**config.mk**
```make
export PLATFORM = asap7
export DESIGN_NAME = da_fir_engine
export DESIGN_NICKNAME = d
export VERILOG_FILES = /design/src/rtl/da_fir_engine.sv
export SDC_FILE = /design/constraint.sdc
export NUM_CORES = 1
export LEC_CHECK = 0
export BUFFER_PORTS_ARGS = -buffer_cell BUFx2_ASAP7_75t_R
export CORE_MARGIN = 1
export CORE_UTILIZATION = 35
export CORNER = BC
export CTS_CLUSTER_DIAMETER = 10
export DETAILED_ROUTE_END_ITERATION = 10
export PLACE_DENSITY = 0.61
export SLEW_MARGIN = 10
export SYNTH_ARGS = -nofsm -noshare
export SYNTH_HDL_FRONTEND = slang
export SYNTH_SLANG_ARGS = --single-unit
```
**constraint.sdc**
```tcl
# times in ps, capacitances in fF
create_clock -name i_clk -period 475 [get_ports i_clk]
set_input_delay 23.75 -clock i_clk [delete_from_list [all_inputs] [get_ports i_clk]]
set_output_delay 23.75 -clock i_clk [all_outputs]
set_load 5 [all_outputs]
```
**src/rtl/da_fir_engine.sv**
```systemverilog
// Distributed-arithmetic FIR engine: keeps the tap delay line, walks it
// bit-serially LSB first, addresses the coefficient ROM with one bit-slice per
// cycle and shift-accumulates the returned partial sums into the output.
module da_fir_engine #(
  parameter int unsigned TAPS      = 7,
  parameter int unsigned DWIDTH    = 12,
  parameter int unsigned OPSIZE    = 12,
  parameter int unsigned ADDR_SIZE = 8,
  parameter int unsigned OUT_W     = OPSIZE + DWIDTH
) (
  input  logic                 i_clk,
  input  logic                 i_rst,
  input  logic                 i_valid,
  input  logic [DWIDTH-1:0]    i_sample,
  output logic                 o_ready,
  output logic                 o_rom_oe,
  output logic [ADDR_SIZE-1:0] o_rom_addr,
  input  logic [OPSIZE-1:0]    i_rom_data,
  output logic                 o_valid,
  output logic [OUT_W-1:0]     o_data,
  input  logic                 i_ready
);

  localparam int unsigned CNT_W = (DWIDTH > 1) ? $clog2(DWIDTH) : 1;

  typedef enum logic [1:0] {IDLE, CALC, DONE} state_t;

  state_t                         state_q, state_d;
  logic [TAPS-1:0][DWIDTH-1:0]    x_q, x_d;
  logic [OUT_W-1:0]               acc_q, acc_d;
  logic [CNT_W-1:0]               b_q, b_d;
  logic [OUT_W-1:0]               data_q, data_d;
  logic                           valid_q, valid_d;
  logic                           ready_q, ready_d;
  logic                           oe_q, oe_d;
  logic [ADDR_SIZE-1:0]           addr_q, addr_d;
  logic [OUT_W-1:0]               term_c;

  // Sign-extended ROM word weighted by the current bit position.
  always_comb begin
    term_c = {{(OUT_W-OPSIZE){i_rom_data[OPSIZE-1]}}, i_rom_data} << b_q;
  end

  // Next-state, datapath and registered-output decode.
  always_comb begin
    state_d = state_q;
    x_d     = x_q;
    acc_d   = acc_q;
    b_d     = b_q;
    data_d  = data_q;
    valid_d = 1'b0;
    ready_d = 1'b0;
    oe_d    = 1'b0;
    addr_d  = '0;

    case (state_q)
      IDLE: begin
        if (i_valid) begin
          for (int k = 1; k < int'(TAPS); k++) x_d[k] = x_q[k-1];
          x_d[0]  = i_sample;
          acc_d   = '0;
          b_d     = '0;
          state_d = CALC;
        end
      end
      CALC: begin
        if (b_q == CNT_W'(DWIDTH - 1)) begin
          // MSB carries negative weight in two's complement.
          acc_d   = acc_q - term_c;
          data_d  = acc_d;
          state_d = DONE;
        end else begin
          acc_d = acc_q + term_c;
          b_d   = b_q + CNT_W'(1);
        end
      end
      DONE: begin
        if (i_ready) state_d = IDLE;
      end
      default: state_d = IDLE;
    endcase

    // ROM address/enable are prepared one cycle ahead for the bit used next.
    ready_d = (state_d == IDLE);
    valid_d = (state_d == DONE);
    oe_d    = (state_d == CALC);
    if (state_d == CALC) begin
      for (int k = 0; k < int'(TAPS); k++) addr_d[k] = x_d[k][b_d];
    end
  end

  // State and datapath registers with asynchronous reset.
  always_ff @(posedge i_clk or posedge i_rst) begin
    if (i_rst) begin
      state_q <= IDLE;
      x_q     <= '0;
      acc_q   <= '0;
      b_q     <= '0;
      data_q  <= '0;
      valid_q <= 1'b0;
      ready_q <= 1'b1;
      oe_q    <= 1'b0;
      addr_q  <= '0;
    end else begin
      state_q <= state_d;
      x_q     <= x_d;
      acc_q   <= acc_d;
      b_q     <= b_d;
      data_q  <= data_d;
      valid_q <= valid_d;
      ready_q <= ready_d;
      oe_q    <= oe_d;
      addr_q  <= addr_d;
    end
  end

  assign o_ready    = ready_q;
  assign o_valid    = valid_q;
  assign o_data     = data_q;
  assign o_rom_oe   = oe_q;
  assign o_rom_addr = addr_q;

endmodule

```
==> impl_metrics.py <==
metrics = {
    "status": {
        "status": "finished clean",
    },
    "route": {
        "dr_wl_m3_mm": 1.958,
        "drtIter0Drc": 290,
        "drt-total-wl_mm": 4.147,
        "vias": 12800,
        "viasPerCell": 7.768,
        "ant_nets": 0,
        "drt_pass1_iterations": 4,
        "top_layer_used": "M5",
        "wl_per_cell_um": 2.516,
        "drt-m2-wl_mm": 1.763,
        "wl_m4_um": 344,
        "drc": 0,
    },
    "run": {
        "max_cap_violations": 0,
    },
    "cts": {
        "clockRootBuffer": "BUFx8",
        "cts_setup_buffers": 0,
        "max-clock-path-buffers": 2,
        "clk_pin_slew_worst_paths_ps": 10,
        "cts-resized-gates": 0,
        "cts_sinks": 146,
        "cts_tree": "done",
        "insertion_delay_ps": 66,
        "cts_buffers": 17,
        "cts_hold_buf": 40,
        "h-tree-depth": 4,
    },
    "timing": {
        "period_share": 0.9348,
        "tightest_slew_ps": 163.2,
        "setup_viol": 0,
        "fin_ws_ps": 30.96,
        "fin_skew_ps": 6.461,
        "fin_crit_ps": 444.0,
        "fmax_mhz": 2252,
        "maxSlewViolCount": 0,
        "whs_ps": 7.033,
        "relSlewSlack": 0.4899,
        "rsz0062_at_grt": "no",
        "hold_violations": 0,
        "setup_tns_ps": 0,
    },
    "synth": {
        "synthDistinctLibCells": 51,
        "seq_area_frac_synth": 0.3264,
        "avgSynthCellArea_um2": 0.1337,
        "synth_warnings": 1,
        "ys_async_sr_fraction": 1.000,
        "synthCells": 1268,
        "ys_ff_latch": 146,
        "synth_area_um2": 169.6,
        "synth_flop_cell": "DFFASRHQNx1",
    },
    "critical_path": {
        "crit_fanout": 51,
        "worst_setup_path_end_kind": "flop",
        "cp_data_required_time_ps": 523,
        "start_kind": "flop",
        "worstPathArrival_ps": 492,
        "crit_type": "flop to flop",
    },
    "floorplan": {
        "dieArea_um2": 576.4,
        "core_um2": 480.7,
        "rows": 81,
        "die_w_um": 24.01,
        "initial_core_util": 0.3527,
        "pin_count": 63,
        "dieHeight_um": 24.01,
    },
    "placement": {
        "portBuffers": 61,
        "place_ws_ps": 53.93,
        "gp_congestion": 0.6045,
        "dp_hpwl_mm": 3.012,
    },
    "finish": {
        "utilization": 0.3980,
        "nNetsFinal": 1503,
        "layout-drive-gt1-share": 0.3890,
        "area_growth_pct": 12.84,
        "diodes": 0,
        "fillCellCount": 2347,
    },
    "grt": {
        "grt_pass1_wl_mm": 6.334,
        "grt_max_degree": 77,
        "grt.overflow.total": 0,
        "grt_usage": 0.08632,
        "grt_pass1_vias": 11260,
    },
    "hold_path": {
        "hp-class": "input pin to flop",
    },
}
## routing by layer
layer / up-vias / global-route usage
M6: 0 / 0
M3: 697 / 0.1624
M2: 7313 / 0.2182
M5: 0 / 0.01980
M1: 4725 / -
M4: 67 / 0.02294
M7: - / 0
## flip-flops by register name, summed over array words and instances (netlist names)
name	cells
acc_q	24
o_rom_addr	7
x_q	84
b_q	4
state_q	2
o_ready	1
o_data	24
## area by class of cell
class | count | area [µm²] | area share
clock buffer | 24 | 6.561 | 0.03429
tap | 162 | 4.724 | 0.02469
tie | 147 | 6.430 | 0.03361
timing repair buffer | 125 | 9.900 | 0.05175
multi-input combinational | 944 | 103.3 | 0.5400
inverter | 92 | 4.082 | 0.02134
sequential | 146 | 55.35 | 0.2893
clock inverter | 8 | 0.9623 | 0.005030
## Yosys cell counts, types with 29 or more instances
master	n	area, µm²
AND2x2	139	12.16
AND3x1	43	3.762
AO21x1	99	8.661
AOI21x1	87	10.15
BUFx2	71	5.176
DFFASRHQNx1	146	55.35
INVx1	90	3.937
MAJx2	32	4.199
NAND2x1	76	6.648
NOR2x1	50	4.374
OA211x2	47	5.482
OA21x2	68	6.940
OR2x2	29	2.537
OR3x1	52	4.549
XNOR2x2	47	7.538
## through the flow
| step | cell area, µm² | cells |
|---|---|---|
| 2_1_floorplan | 175.9 | 1413 |
| 3_3_place_gp | 180.4 | 1573 |
| 3_5_place_dp | 180.4 | 1573 |
| 4_1_cts | 190.9 | 1645 |
| 5_1_grt | 191.3 | 1648 |
| 6_report | 191.3 | 1648 |
## logic make-up after synthesis
kind of cell               Yosys count  synth area share
AOI/OAI and AO/OA                  423            0.2976
xor gates and xnor gates            59           0.05615
adders and majority gates           34           0.02717
buffers and inverters              176           0.06389
DFF                                146            0.3264
other                                2         0.0005160
and+or+nand+nor                    428            0.2282
## layout by cell type, fill, tap and decap left out, types with 4 or more instances in the layout
| cell | Yosys | layout |
|---|---|---|
| AO31x2 | 5 | 5 |
| OR2x2 | 29 | 29 |
| AO32x1 | 15 | 15 |
| BUFx2 | 71 | 105 |
| AO211x2 | 6 | 6 |
| AO221x1 | 11 | 11 |
| NOR3x1 | 4 | 4 |
| TIEHIx1 | 1 | 146 |
| XNOR2x2 | 47 | 47 |
| AND5x1 | 6 | 6 |
| INVx1 | 90 | 89 |
| AND3x1 | 43 | 42 |
| XOR2x2 | 8 | 8 |
| OR3x1 | 52 | 51 |
| AO21x1 | 99 | 99 |
| OA21x2 | 68 | 68 |
| BUFx12 | 0 | 4 |
| BUFx3 | 9 | 17 |
| OA211x2 | 47 | 47 |
| BUFx16f | 0 | 17 |
| AOI22x1 | 11 | 11 |
| AOI21x1 | 87 | 87 |
| BUFx6f | 2 | 4 |
| DFFASRHQNx1 | 146 | 146 |
| OR4x1 | 10 | 10 |
| NOR2x1 | 50 | 50 |
| NAND2x1 | 76 | 76 |
| INVx5 | 0 | 4 |
| MAJx2 | 32 | 32 |
| OA33x2 | 4 | 4 |
| AO22x1 | 11 | 11 |
| OAI21x1 | 16 | 16 |
| OA31x2 | 12 | 12 |
| AO222x2 | 7 | 7 |
| AOI221x1 | 4 | 4 |
| AND4x1 | 10 | 10 |
| AND2x2 | 139 | 139 |
| NAND3x1 | 4 | 4 |
| AOI211x1 | 8 | 8 |
## worst paths after layout
| kind | startpoint | to | slack (ps) | cells after the start |
|---|---|---|---|---|
| worst max register to register | b_q[3] | acc_q[20] | 31 | 13 |
| worst max-delay path | b_q[3] | acc_q[20] | 31 | 13 |
| min in group asynchronous | i_rst | o_rom_addr[3] | 10 | 5 |
| worst min-delay path | i_valid | acc_q[1] | 7 | 3 |
| worst min register to register | x_q[77] | x_q[77] | 37 | 1 |
| max in group asynchronous | i_rst | x_q[4] | 382 | 6 |
## critical path: stages, from the launching register on
cell	delay, ps
DFFASRHQNx1	49
BUFx6f	24
NAND2x1	66
OR4x1	26
OA21x2	22
AO221x1	23
AO222x2	23
AND4x1	33
AO21x1	21
AO21x1	18
AO221x1	24
AO221x1	21
XOR2x2	25
AO221x1	21
Power is not shown: default switching activity piles up to over one toggle a cycle in this logic, so the estimate is an artifact.
